### config.mk
export PLATFORM = asap7
export DESIGN_NAME = tx_rd_req_tlp_gen
export DESIGN_NICKNAME = d
export VERILOG_FILES = /design/src/rtl/tx_rd_req_tlp_gen_pkg.sv /design/src/rtl/tx_rd_req_tlp_gen_hdr_build.sv /design/src/rtl/tx_rd_req_tlp_gen.sv
export SDC_FILE = /design/constraint.sdc
export NUM_CORES = 1
export LEC_CHECK = 0
export BUFFER_PORTS_ARGS = -buffer_cell BUFx2_ASAP7_75t_R
export CAP_MARGIN = 20
export CELL_PAD_IN_SITES_DETAIL_PLACEMENT = 1
export CELL_PAD_IN_SITES_GLOBAL_PLACEMENT = 1
export CORE_UTILIZATION = 39
export CORNER = TC
export CTS_CLUSTER_DIAMETER = 5
export DETAILED_ROUTE_END_ITERATION = 6
export PLACE_DENSITY = 0.82
export SKIP_LAST_GASP = 1
export SLEW_MARGIN = 20
export SYNTH_ARGS = -nofsm -noshare
export SYNTH_HDL_FRONTEND = slang
export SYNTH_SLANG_ARGS = --single-unit
### constraint.sdc
# times in ps, capacitances in fF
create_clock -name trn_clk -period 280 [get_ports trn_clk]
set_input_delay 14 -clock trn_clk [delete_from_list [all_inputs] [get_ports trn_clk]]
set_output_delay 14 -clock trn_clk [all_outputs]
set_load 1 [all_outputs]
### src/rtl/tx_rd_req_tlp_gen_pkg.sv
// Shared constants and FSM encoding for the 512-byte memory-read request generator.
package tx_rd_req_tlp_gen_pkg;

  typedef enum logic [2:0] {
    ST_IDLE = 3'd0,
    ST_ARB  = 3'd1,
    ST_HDR0 = 3'd2,
    ST_HDR1 = 3'd3,
    ST_WAIT = 3'd4
  } state_e;

  // {fmt[1:0], type[4:0]} for 4DW and 3DW memory reads
  localparam logic [6:0] FMT_TYPE_MRD64 = 7'b01_00000;
  localparam logic [6:0] FMT_TYPE_MRD32 = 7'b00_00000;

  localparam logic [9:0] CHUNK_LEN_DW = 10'h080;
  localparam logic [3:0] BE_ALL       = 4'hF;

  localparam logic [7:0] TREM_N_BOTH_DW  = 8'h00;
  localparam logic [7:0] TREM_N_UPPER_DW = 8'h0F;

endpackage

### src/rtl/tx_rd_req_tlp_gen_hdr_build.sv
// Combinational MemRd header assembly: two 64-bit TRN beats from address, tag and requester ID.
module tlp_mrd_hdr_build
  import tx_rd_req_tlp_gen_pkg::*;
(
  input  logic [63:0] addr_i,
  input  logic [4:0]  tag_i,
  input  logic [15:0] req_id_i,
  input  logic        mrd32_i,
  output logic [63:0] beat0_o,
  output logic [63:0] beat1_o,
  output logic [7:0]  beat1_trem_n_o
);

  logic [6:0]  fmt_type;
  logic [31:0] dw0;
  logic [31:0] dw1;
  logic [31:0] addr_lo;

  assign fmt_type = mrd32_i ? FMT_TYPE_MRD32 : FMT_TYPE_MRD64;
  // R, fmt/type, R, TC, R, TD, EP, attr, R, length
  assign dw0      = {1'b0, fmt_type, 1'b0, 3'b000, 4'b0000, 1'b0, 1'b0, 2'b00, 2'b00, CHUNK_LEN_DW};
  assign dw1      = {req_id_i, 3'b000, tag_i, BE_ALL, BE_ALL};
  assign addr_lo  = addr_i[31:0] & 32'hFFFF_FFFC;

  assign beat0_o        = {dw0, dw1};
  assign beat1_o        = mrd32_i ? {addr_lo, 32'h0000_0000} : {addr_i[63:32], addr_lo};
  assign beat1_trem_n_o = mrd32_i ? TREM_N_UPPER_DW : TREM_N_BOTH_DW;

endmodule

### src/rtl/tx_rd_req_tlp_gen.sv
// Issues one 512-byte MemRd TLP per read_chunk request on the TRN TX interface.
// Optional MRD32_FALLBACK_EN: addresses below 4 GiB go out as 3DW MemRd32.
module tx_rd_req_tlp_gen
  import tx_rd_req_tlp_gen_pkg::*;
(
  input  logic        trn_clk,
  input  logic        reset_n,
  input  logic        read_chunk,
  input  logic [63:0] huge_page_addr_read_from,
  output logic        read_chunk_ack,
  input  logic [15:0] cfg_completer_id,
  output logic        tx_arb_req,
  input  logic        tx_arb_gnt,
  output logic [63:0] trn_td,
  output logic [7:0]  trn_trem_n,
  output logic        trn_tsof_n,
  output logic        trn_teof_n,
  output logic        trn_tsrc_rdy_n,
  output logic        trn_tsrc_dsc_n,
  input  logic        trn_tdst_rdy_n,
  input  logic [5:0]  trn_tbuf_av
);

  state_e      state_q, state_d;
  logic [63:0] addr_q, addr_d;
  logic [4:0]  tag_q, tag_d;
  logic        ack_q, ack_d;
  logic        start;
  logic        use_mrd32;
  logic [63:0] beat0;
  logic [63:0] beat1;
  logic [7:0]  beat1_trem_n;

  // The address must be captured on the very first cycle of read_chunk.
  assign start = (state_q == ST_IDLE) && read_chunk && (trn_tbuf_av != 6'd0);

`ifdef MRD32_FALLBACK_EN
  logic mrd32_q;

  always_ff @(posedge trn_clk or negedge reset_n) begin
    if (!reset_n)   mrd32_q <= 1'b0;
    else if (start) mrd32_q <= (huge_page_addr_read_from[63:32] == 32'h0);
  end

  assign use_mrd32 = mrd32_q;
`else
  assign use_mrd32 = 1'b0;
`endif

  // NOTE: every variable gets a default before the case so no path leaves it unassigned (no latch).
  always_comb begin
    state_d = state_q;
    addr_d  = addr_q;
    tag_d   = tag_q;
    ack_d   = 1'b0;
    case (state_q)
      ST_IDLE: if (start) begin
        addr_d  = huge_page_addr_read_from;
        state_d = ST_ARB;
      end
      ST_ARB:  if (tx_arb_gnt) state_d = ST_HDR0;
      ST_HDR0: if (!trn_tdst_rdy_n) state_d = ST_HDR1;
      ST_HDR1: if (!trn_tdst_rdy_n) begin
        ack_d   = 1'b1;
        tag_d   = tag_q + 5'd1;
        state_d = ST_WAIT;
      end
      ST_WAIT: if (!read_chunk) state_d = ST_IDLE;
      default: state_d = ST_IDLE;
    endcase
  end

  // NOTE: state registers use non-blocking assignments so all of them update together at the edge.
  always_ff @(posedge trn_clk or negedge reset_n) begin
    if (!reset_n) begin
      state_q <= ST_IDLE;
      addr_q  <= '0;
      tag_q   <= '0;
      ack_q   <= 1'b0;
    end else begin
      state_q <= state_d;
      addr_q  <= addr_d;
      tag_q   <= tag_d;
      ack_q   <= ack_d;
    end
  end

  // tag_q only advances after EOF is accepted, so it already holds the latched tag for the whole TLP.
  tlp_mrd_hdr_build u_hdr (
    .addr_i         (addr_q),
    .tag_i          (tag_q),
    .req_id_i       (cfg_completer_id),
    .mrd32_i        (use_mrd32),
    .beat0_o        (beat0),
    .beat1_o        (beat1),
    .beat1_trem_n_o (beat1_trem_n)
  );

  // Outputs decode straight from the state register, so reset idles them asynchronously.
  always_comb begin
    tx_arb_req     = 1'b0;
    trn_tsof_n     = 1'b1;
    trn_teof_n     = 1'b1;
    trn_tsrc_rdy_n = 1'b1;
    trn_trem_n     = TREM_N_BOTH_DW;
    trn_td         = '0;
    case (state_q)
      ST_ARB:  tx_arb_req = 1'b1;
      ST_HDR0: begin
        tx_arb_req     = 1'b1;
        trn_tsof_n     = 1'b0;
        trn_tsrc_rdy_n = 1'b0;
        trn_td         = beat0;
      end
      ST_HDR1: begin
        tx_arb_req     = 1'b1;
        trn_teof_n     = 1'b0;
        trn_tsrc_rdy_n = 1'b0;
        trn_trem_n     = beat1_trem_n;
        trn_td         = beat1;
      end
      default: ;
    endcase
  end

  assign read_chunk_ack = ack_q;
  assign trn_tsrc_dsc_n = 1'b1;

endmodule
==> results of run 1 <==
[per-stage QoR]
stage          cell area [sq um]  std cells  total power, uW  TNS (ps)  hold slack, ps
2_1_floorplan               56.6        433             1200         0           -7.16
3_3_place_gp                68.3        655             1340         0            38.8
3_5_place_dp                68.3        655             1360         0            38.9
5_1_grt                     81.8        800             1790      -736           0.619
4_1_cts                     79.2        787             1640      -126            1.82
6_report                    81.8        800             1730      -152            4.37
[worst min-delay path by stage]
stage	from	endpoint	slack, ps
after CTS	huge_page_addr_read_from[26]	addr_q[26]	2
final	huge_page_addr_read_from[26]	addr_q[26]	4
after global routing	huge_page_addr_read_from[43]	addr_q[43]	0.6
after global placement	huge_page_addr_read_from[36]	addr_q[36]	39
after detailed placement	huge_page_addr_read_from[11]	addr_q[11]	39
after floorplan	reset_n	addr_q[10]	-7
[flip-flops by register name (all words and copies together), names as in the netlist]
| name | count |
|---|---|
| addr_q | 62 |
| tag_q | 5 |
| state_q | 3 |
| read_chunk_ack | 1 |
[tightest hold or removal path, cell delays in order]
cell	delay, ps
BUFx2	15
BUFx2	17
AND2x2	18
AO21x1	17
[synthesized netlist by cell type]
cell	instances
BUFx2	18
OA21x2	16
AND2x2	26
AO21x2	18
OAI21x1	3
XNOR2x2	2
BUFx12f	4
INVx1	30
AND4x1	2
XOR2x2	3
DFFASRHQNx1	71
NAND2x1	1
OR5x1	1
AND3x1	2
BUFx4f	1
OR4x1	2
AO21x1	43
INVx2	2
INVx3	1
OAI22x1	5
OR3x1	3
BUFx3	3
OA211x2	1
OR2x2	2
BUFx6f	6
TIELOx1	1
TIEHIx1	1
NOR2x1	71
AO22x1	16
[per-layer routing]
layer  routed length [microns]  vias to the layer above  track usage [%]
M4                         195                       92             4.87
M6                           0                        0                0
M7                           0                        -                0
M5                          80                        2             3.75
M1                           -                     1774                -
M3                         833                      370             22.4
M2                         553                     2530             21.2
[power by group]
| part | switching (uW) | total, uW | internal [uW] |
|---|---|---|---|
| registers | 107 | 611 | 504 |
| clock network | 103 | 195 | 92.3 |
| logic | 414 | 921 | 506 |
[final cells by class]
class | count | area share, %
clock buffers | 13 | 1.73
clock inverters | 2 | 0.232
inverters | 33 | 1.94
multi-input cells | 217 | 26.1
flip-flops and latches | 71 | 32.9
well taps | 84 | 2.99
tie cells | 80 | 4.28
repair buffers | 298 | 29.6
repair inverters | 2 | 0.160
[kinds of logic after synthesis]
group | Yosys count | share of synthesized area (%)
flip-flops | 71 | 50.6
other | 2 | 0.165
AO/OA/AOI/OAI | 102 | 19.8
XOR/XNOR | 5 | 1.51
AND/OR/NAND/NOR | 110 | 18.3
buffers and inverters | 65 | 9.63
[timing repair]
| item | in CTS | in global routing |
|---|---|---|
| resized for setup | 28 | 30 |
| gates cloned | 3 | 5 |
| setup buffers | 9 | 6 |
| hold buffers | 106 | 2 |
| pin swaps | 2 | 5 |
| endpoints found under the setup margin | 55 | 91 |
| endpoints found under the hold margin | 137 | 9 |
==> qor.txt, run 1 <==
Pins Over Slew Limit -> 0
Cell variety after synth -> 29
Overflow after GRT -> 0
# clock sinks -> 71
unrepaired setup endpoints after global routing -> true
CP Data Required Time -> 266 ps
# diodes -> 0
Via Count -> 4768
crit path to -> trn_td[19]
worst setup path class -> flop to primary output
Initial Util -> 40.4%
nets -> 803
pwr dens -> 21100 mW/mm^2
Yosys Warn Count -> 1
CTS clk-pin slew, worst paths -> 22 ps
worst reg-to-reg setup slack -> 7 ps
cell count after synthesis -> 355
CP max FO -> 9
RePlAce Congestion -> 0.548
Hold Path Stages -> 4
CP max stage cell -> DFFASRHQNx1
cell taking the most area after synthesis -> DFFASRHQNx1
post-synthesis average cell area -> 0.150 sq um
DRT iter0 DRCs -> 73
setup ws final -> -11.0 ps
Max VDD drop -> 0.00679 V
min Tclk post-route -> 291 ps
fmax -> 3440 MHz
I/O pins -> 169
largest net degree at the start of global routing -> 72
GRT Overall Usage -> 10.6%
Critical Path Stages -> 6
Routed Antenna Nets -> 0
wire length per cell -> 2.08 microns
kind of cell adding the most delay to the critical path -> buffers and inverters
CP endpoint kind -> primary output
crit path from -> state_q[2]
first-pass GRT wire length -> 2.47 mm
H-tree depth -> 3
#FFs+latches synth -> 71
TritonCTS buffer count -> 9
number of global-route vias before repair -> 4787
Max Root-Sink Buffers -> 2
Worst Path Arrival -> 277 ps
post-layout util -> 62.1%
Reg area -> 26.9 sq um
DRT Pass-1 Iters -> 4
crit-path cells -> BUFx3, INVx2, OR3x2, INVx3, AO22x1, BUFx2
Post-Place Worst Slack -> 32.3 ps
slew margin rel. -> 40.1%
row cnt -> 42
top post-synthesis cells by area -> DFFASRHQNx1, NOR2x1, AO21x1
Worst-Margin Slew -> 192 ps
# fillers -> 1043
r2r endpoint -> addr_q[11]
dpl hpwl -> 982 microns
Worst Setup Start Kind -> flop
commonest non-fill, non-tap cell in the layout -> BUFx2
most frequent cells in the layout -> BUFx2, TIEHIx1, DFFASRHQNx1, NOR2x1, AO21x1
crit path buf inv count -> 4
min-delay worst type -> input port to flop
DIE HEIGHT -> 13.7 microns
r2r worst-path depth -> 8
slowest stage delay, CP -> 64 ps
CTS tree -> done
I/O Buffers -> 157
Max-Cap Viols -> 0
drt drc -> 0
DRT Wirelength -> 1.66 mm
worst r2r src -> state_q[1]
DR vias/cell -> 5.96
area of the multi-input gates -> 21.4 sq um
die width -> 13.7 microns
synth-to-layout area growth -> 53.9%
Final Hold Violating Endpoints -> 0
worst skew pair latency -> 62 ps
Lkg Pwr -> 0.0646 uW
register area share after synthesis -> 50.6%
status -> finished with violations
clk_skew -> 4.17 ps
Core Area -> 132 sq um
final period utilization -> 104%
failing checks -> setup timing
mapped cell area -> 53.2 sq um
Yosys top cell area share -> 50.6%
die area -> 187 sq um
share of layout cells above drive strength 1 -> 55.6%
Clock Tree Root -> BUFx4
final setup violation count -> 33
(Power assumes the default switching activity.)
==> inputs of run 2 (changes only) <==
Settings changed: CORE_UTILIZATION 39 to 35, PLACE_DENSITY 0.82 to 0.75.
==> run 2 against run 1 <==
Against the previous run: clock-buffer cell count grew 1; the flow still finishes with violations (setup timing); non-clock buffer count up 8; critical endpoint is now trn_td[24]; setup slack got worse by 2.9 ps; largest power group unchanged.
==> qor.txt, run 2 (synthesis gave the netlist of run 1 again) <==
pwr dens -> 20700 mW/mm^2 (was 21100 mW/mm^2)
DIE HEIGHT -> 14.3 microns (was 13.7 microns)
CP Data Required Time -> 266 ps (about the same)
share of layout cells above drive strength 1 -> 55.1% (was 55.6%)
worst setup path class -> flop to primary output (unchanged)
CP endpoint kind -> primary output (unchanged)
DRT iter0 DRCs -> 146 (was 73)
CP max stage cell -> DFFASRHQNx1 (unchanged)
Final Hold Violating Endpoints -> 0 (unchanged)
max reg flops -> 62 (unchanged)
worst skew pair latency -> 63 ps (was 62 ps)
drt drc -> 0 (unchanged)
number of global-route vias before repair -> 4762 (was 4787)
Lkg Pwr -> 0.0631 uW (was 0.0646 uW)
die area -> 205 sq um (was 187 sq um)
DR vias/cell -> 5.96 (about the same)
Routed Antenna Nets -> 0 (unchanged)
unrepaired setup endpoints after global routing -> true (unchanged)
wire length per cell -> 1.99 microns (was 2.08 microns)
slew margin rel. -> 56.9% (was 40.1%)
Core Area -> 149 sq um (was 132 sq um)
DRT Pass-1 Iters -> 4 (unchanged)
Worst Setup Start Kind -> flop (unchanged)
status -> finished with violations (unchanged)
dpl hpwl -> 967 microns (was 982 microns)
total negative slack -> -265 ps (was -152 ps)
Clock Tree Root -> BUFx4 (unchanged)
largest register by flop count -> addr_q (unchanged)
crit path buf inv count -> 3 (was 4)
# clock sinks -> 71 (unchanged)
CTS tree -> done (unchanged)
final setup violation count -> 37 (was 33)
Worst-Margin Slew -> 138 ps (was 192 ps)
Max Root-Sink Buffers -> 2 (unchanged)
Overflow after GRT -> 0 (unchanged)
Max-Cap Viols -> 0 (unchanged)
kind of cell adding the most delay to the critical path -> flip-flops (was buffers and inverters)
# diodes -> 0 (unchanged)
Initial Util -> 35.7% (was 40.4%)
Pins Over Slew Limit -> 0 (unchanged)
TritonCTS buffer count -> 9 (unchanged)
min Tclk post-route -> 294 ps (was 291 ps)
nets -> 812 (was 803)
fmax -> 3400 MHz (was 3440 MHz)
DRT Wirelength -> 1.62 mm (was 1.66 mm)
die width -> 14.3 microns (was 13.7 microns)
Top Registers -> addr_q x62, tag_q x5, state_q x3 (unchanged)
final period utilization -> 105% (was 104%)
GRT Overall Usage -> 9.33% (was 10.6%)
Pwr Total -> 1700 uW (was 1730 uW)
failing checks -> setup timing (unchanged)
most frequent cells in the layout -> BUFx2, TIEHIx1, DFFASRHQNx1, NOR2x1, AO21x1 (unchanged)
crit-path cells -> BUFx3, OR3x2, INVx3, AO22x1, BUFx2 (was BUFx3, INVx2, OR3x2, INVx3, AO22x1, BUFx2)
row cnt -> 45 (was 42)
setup ws final -> -13.9 ps (was -11.0 ps)
I/O Buffers -> 157 (unchanged)
largest net degree at the start of global routing -> 72 (unchanged)
H-tree depth -> 3 (unchanged)
min-delay worst type -> input port to async pin (was input port to flop)
RePlAce Congestion -> 0.546 (was 0.548)
post-layout util -> 55.1% (was 62.1%)
Max VDD drop -> 0.00472 V (was 0.00679 V)
commonest non-fill, non-tap cell in the layout -> BUFx2 (unchanged)
synth-to-layout area growth -> 54.5% (was 53.9%)
first-pass GRT wire length -> 2.43 mm (was 2.47 mm)
clk_skew -> 4.16 ps (was 4.17 ps)
CTS clk-pin slew, worst paths -> 23 ps (was 22 ps)
I/O pins -> 169 (unchanged)
slowest stage delay, CP -> 73 ps (was 64 ps)
Worst Path Arrival -> 280 ps (was 277 ps)
CP max FO -> 9 (unchanged)
Via Count -> 4860 (was 4768)
## run 2: changes by cell type in the layout (fill, tap and decap cells not counted), sizes merged
cell  before  now
AND2      26   27
BUF      311  320
## run 2: cell type report
class	instances	area, sq um
Sequential cell	71	26.9
Tie cell	80	3.50
Timing Repair inverter	2	0.131
Clock buffer	14	1.62
Multi-Input combinational cell	218	21.4
Fill cell	1120	66.8
Timing Repair Buffer	306	24.3
Clock inverter	2	0.146
Tap cell	90	2.62
Inverter	33	1.55
## run 2: worst paths after layout
check                                        startpoint  slack (ps)         end  cells past startpoint
min reg2reg                                  addr_q[28]          71  addr_q[28]                      2
max reg2reg                                  state_q[2]          -3  addr_q[27]                      7
max in group asynchronous                       reset_n         228  addr_q[24]                      4
max                                          state_q[1]         -14  trn_td[24]                      5
min in group trn_clk       huge_page_addr_read_from[60]           3  addr_q[60]                      4
min                                             reset_n           1  addr_q[52]                      4
## run 2: per-stage QoR
step	cell area [sq um]	hold slack (ps)	setup WS [ps]	instances
3_5_place_dp	68.4	38.9	21.1	660
4_1_cts	79.5	0.190	-14.5	792
2_1_floorplan	56.6	-7.16	17.9	433
5_1_grt	82.1	-0.203	-25.6	816
6_report	82.1	1.10	-13.9	816
3_3_place_gp	68.4	38.7	25.6	660
## run 2: report_power, final
group	switching (uW)	leakage, uW	internal, uW
logic	399	0.0488	483
clock network	104	0.00215	106
registers	109	0.0122	504
## run 2: timing repair
item	in CTS	in global routing
setup endpoints to repair	55	94
hold buffers	106	17
pin swaps	1	5
setup buffers	6	5
endpoints found under the hold margin	137	17
gates cloned	4	3
resized for setup	24	11
## run 2: layer usage
layer | vias to the layer above | routed length (microns) | GRT usage, %
M7 | - | 0 | 0
M6 | 0 | 0 | 0
M3 | 356 | 777 | 18.6
M2 | 2618 | 590 | 19.6
M4 | 92 | 172 | 3.77
M1 | 1794 | - | -
M5 | 0 | 81 | 3.77
## run 2: worst reg2reg max path, stage by stage, from the launching register on
cell and delay [ps]:
DFFASRHQNx1 74, BUFx3 30, AND4x1 33, OA21x2 35, BUFx3 23, BUFx6f 22, AND2x2 30, AO21x1 16
==> inputs of run 3 (changes only) <==
Settings changed: PLACE_DENSITY 0.75 to 0.85.
Clock period 280 ps to 295 ps, I/O delays scaled along.
==> run 3 against run 2 <==
Against the previous run: the flow still finishes with violations (setup timing); first-iteration DRC count down 33%; largest cell class unchanged; routed wire length grew 5.2%; largest power group unchanged; sequential share of layout area is 0.16 points higher; critical path depth unchanged; via count is 0.86% lower; worst hold slack improved by 2.3 ps; sequential power fell by 3.6%.
==> qor.txt, run 3 (synthesis gave the netlist of run 1 again) <==
status -> finished with violations (unchanged)
failing checks -> setup timing (unchanged)
min Tclk post-route -> 298 ps
wire length per cell -> 2.11 microns (was 1.99 microns)
Area after DPL -> 68.4 sq um (unchanged)
synth-to-layout area growth -> 53.7% (was 54.5%)
final period utilization -> 101%
RePlAce Congestion -> 0.546 (about the same)
fin cells -> 808 (was 816)
TritonCTS buffer count -> 9 (unchanged)
Max-Cap Viols -> 0 (unchanged)
worst setup path class -> flop to primary output (unchanged)
crit path from -> state_q[1] (unchanged)
first-pass GRT wire length -> 2.47 mm (was 2.43 mm)
min-delay worst type -> input port to async pin (unchanged)
setup ws final -> -2.61 ps (was -13.9 ps)
fmax -> 3360 MHz
clk_skew -> 4.25 ps (was 4.16 ps)
total instance count after detailed placement -> 660 (unchanged)
slew margin rel. -> 52.9% (was 56.9%)
Final Hold Violating Endpoints -> 0 (unchanged)
Post-Place Worst Slack -> 30.2 ps (was 21.1 ps)
DRT iter0 DRCs -> 98 (was 146)
Hold WS -> 3.37 ps (was 1.10 ps)
drt drc -> 0 (unchanged)
row cnt -> 45 (unchanged)
Core Area -> 149 sq um (unchanged)
dpl hpwl -> 1.02 mm (was 967 microns)
Routed Antenna Nets -> 0 (unchanged)
final setup violation count -> 1 (was 37)
commonest non-fill, non-tap cell in the layout -> BUFx2 (unchanged)
kind of cell adding the most delay to the critical path -> flip-flops (unchanged)
I/O Buffers -> 157 (unchanged)
Initial Util -> 35.7% (unchanged)
max reg flops -> 62 (unchanged)
GRT Overall Usage -> 9.58% (was 9.33%)
post-layout util -> 54.9% (was 55.1%)
unrepaired setup endpoints after global routing -> true (unchanged)
Overflow after GRT -> 0 (unchanged)
Worst Path Arrival -> 283 ps (was 280 ps)
worst skew pair latency -> 63 ps (about the same)
slowest stage delay, CP -> 73 ps (about the same)
share of layout cells above drive strength 1 -> 56.1% (was 55.1%)
CTS clk-pin slew, worst paths -> 23 ps (about the same)
Via Count -> 4818 (was 4860)
pwr dens -> 20000 mW/mm^2 (was 20700 mW/mm^2)
DRT Wirelength -> 1.71 mm (was 1.62 mm)
most frequent cells in the layout -> BUFx2, TIEHIx1, DFFASRHQNx1, NOR2x1, AO21x1 (unchanged)
number of global-route vias before repair -> 4768 (was 4762)
worst r2r src -> state_q[2] (unchanged)
Lkg Pwr -> 0.0613 uW (was 0.0631 uW)
CP max FO -> 9 (unchanged)
crit path buf inv count -> 3 (unchanged)
CP max stage cell -> DFFASRHQNx1 (unchanged)
# clock sinks -> 71 (unchanged)
I/O pins -> 169 (unchanged)
DIE HEIGHT -> 14.3 microns (unchanged)
# diodes -> 0 (unchanged)
Top Registers -> addr_q x62, tag_q x5, state_q x3 (unchanged)
crit-path cells -> BUFx3, OR3x2, INVx3, AO22x1, BUFx2 (unchanged)
M2 wire length -> 568 microns (was 590 microns)
die width -> 14.3 microns (unchanged)
CP endpoint kind -> primary output (unchanged)
largest net degree at the start of global routing -> 40 (was 72)
M4 WL -> 175 microns (was 172 microns)
DRT Pass-1 Iters -> 4 (unchanged)
die area -> 205 sq um (unchanged)
Max Root-Sink Buffers -> 2 (unchanged)
CP Data Required Time -> 280 ps (was 266 ps)
Worst Setup Start Kind -> flop (unchanged)
Pins Over Slew Limit -> 0 (unchanged)
DR vias/cell -> 5.96 (about the same)
nets -> 804 (was 812)
length of routed M3 wiring -> 873 microns (was 777 microns)
Worst-Margin Slew -> 151 ps (was 138 ps)
Max VDD drop -> 0.00440 V (was 0.00472 V)
fin area -> 81.7 sq um (was 82.1 sq um)
Clock Tree Root -> BUFx4 (unchanged)
CTS tree -> done (unchanged)
largest register by flop count -> addr_q (unchanged)
H-tree depth -> 3 (unchanged)
## run 3: tightest hold or removal path, delay by kind of cell
family / cells / cell delay (ps)
buffers and inverters: 4 / 83
## run 3: per-layer routing
metal	up-vias	track usage, %
M6	0	0
M7	-	0
M2	2589	18.0
M4	100	4.53
M1	1777	-
M3	350	20.0
M5	2	4.18
## run 3: power breakdown
group | internal (uW) | leakage (uW) | switching [uW] | total [uW]
clock network | 137 | 0.00285 | 97.9 | 235
registers | 479 | 0.0122 | 112 | 591
logic | 426 | 0.0463 | 384 | 810
total | 1040 | 0.0613 | 594 | 1640
## run 3: what timing repair did
action                     CTS  global route
setup endpoints to repair   55            53
gates resized for setup     11            21
setup buffers                5             1
hold buffers               108            15
cloned                       1             2
hold endpoints to repair    98            15
## run 3: path summary, 6_finish.rpt
kind	endpoint	slack [ps]	cells after the start
max reg2reg	addr_q[25]	17	6
min in group trn_clk	addr_q[13]	4	4
min	addr_q[10]	3	4
max	trn_td[21]	-3	5
min reg2reg	addr_q[27]	70	2
max in group asynchronous	addr_q[52]	228	4
## run 3: final cells by class
class,count,area (sq um)
clock buffers,16,2.16
flip-flops and latches,71,26.9
well taps,90,2.62
tie cells,80,3.50
repair inverters,1,0.0729
repair buffers,300,23.0
fillers,1120,67.2
multi-input cells,217,21.9
inverters,33,1.55
## run 3: per-stage QoR
step,power [uW],setup TNS (ps)
3_3_place_gp,1270,0
6_report,1640,-2.61
3_5_place_dp,1290,0
2_1_floorplan,1140,0
4_1_cts,1580,0
5_1_grt,1690,-188
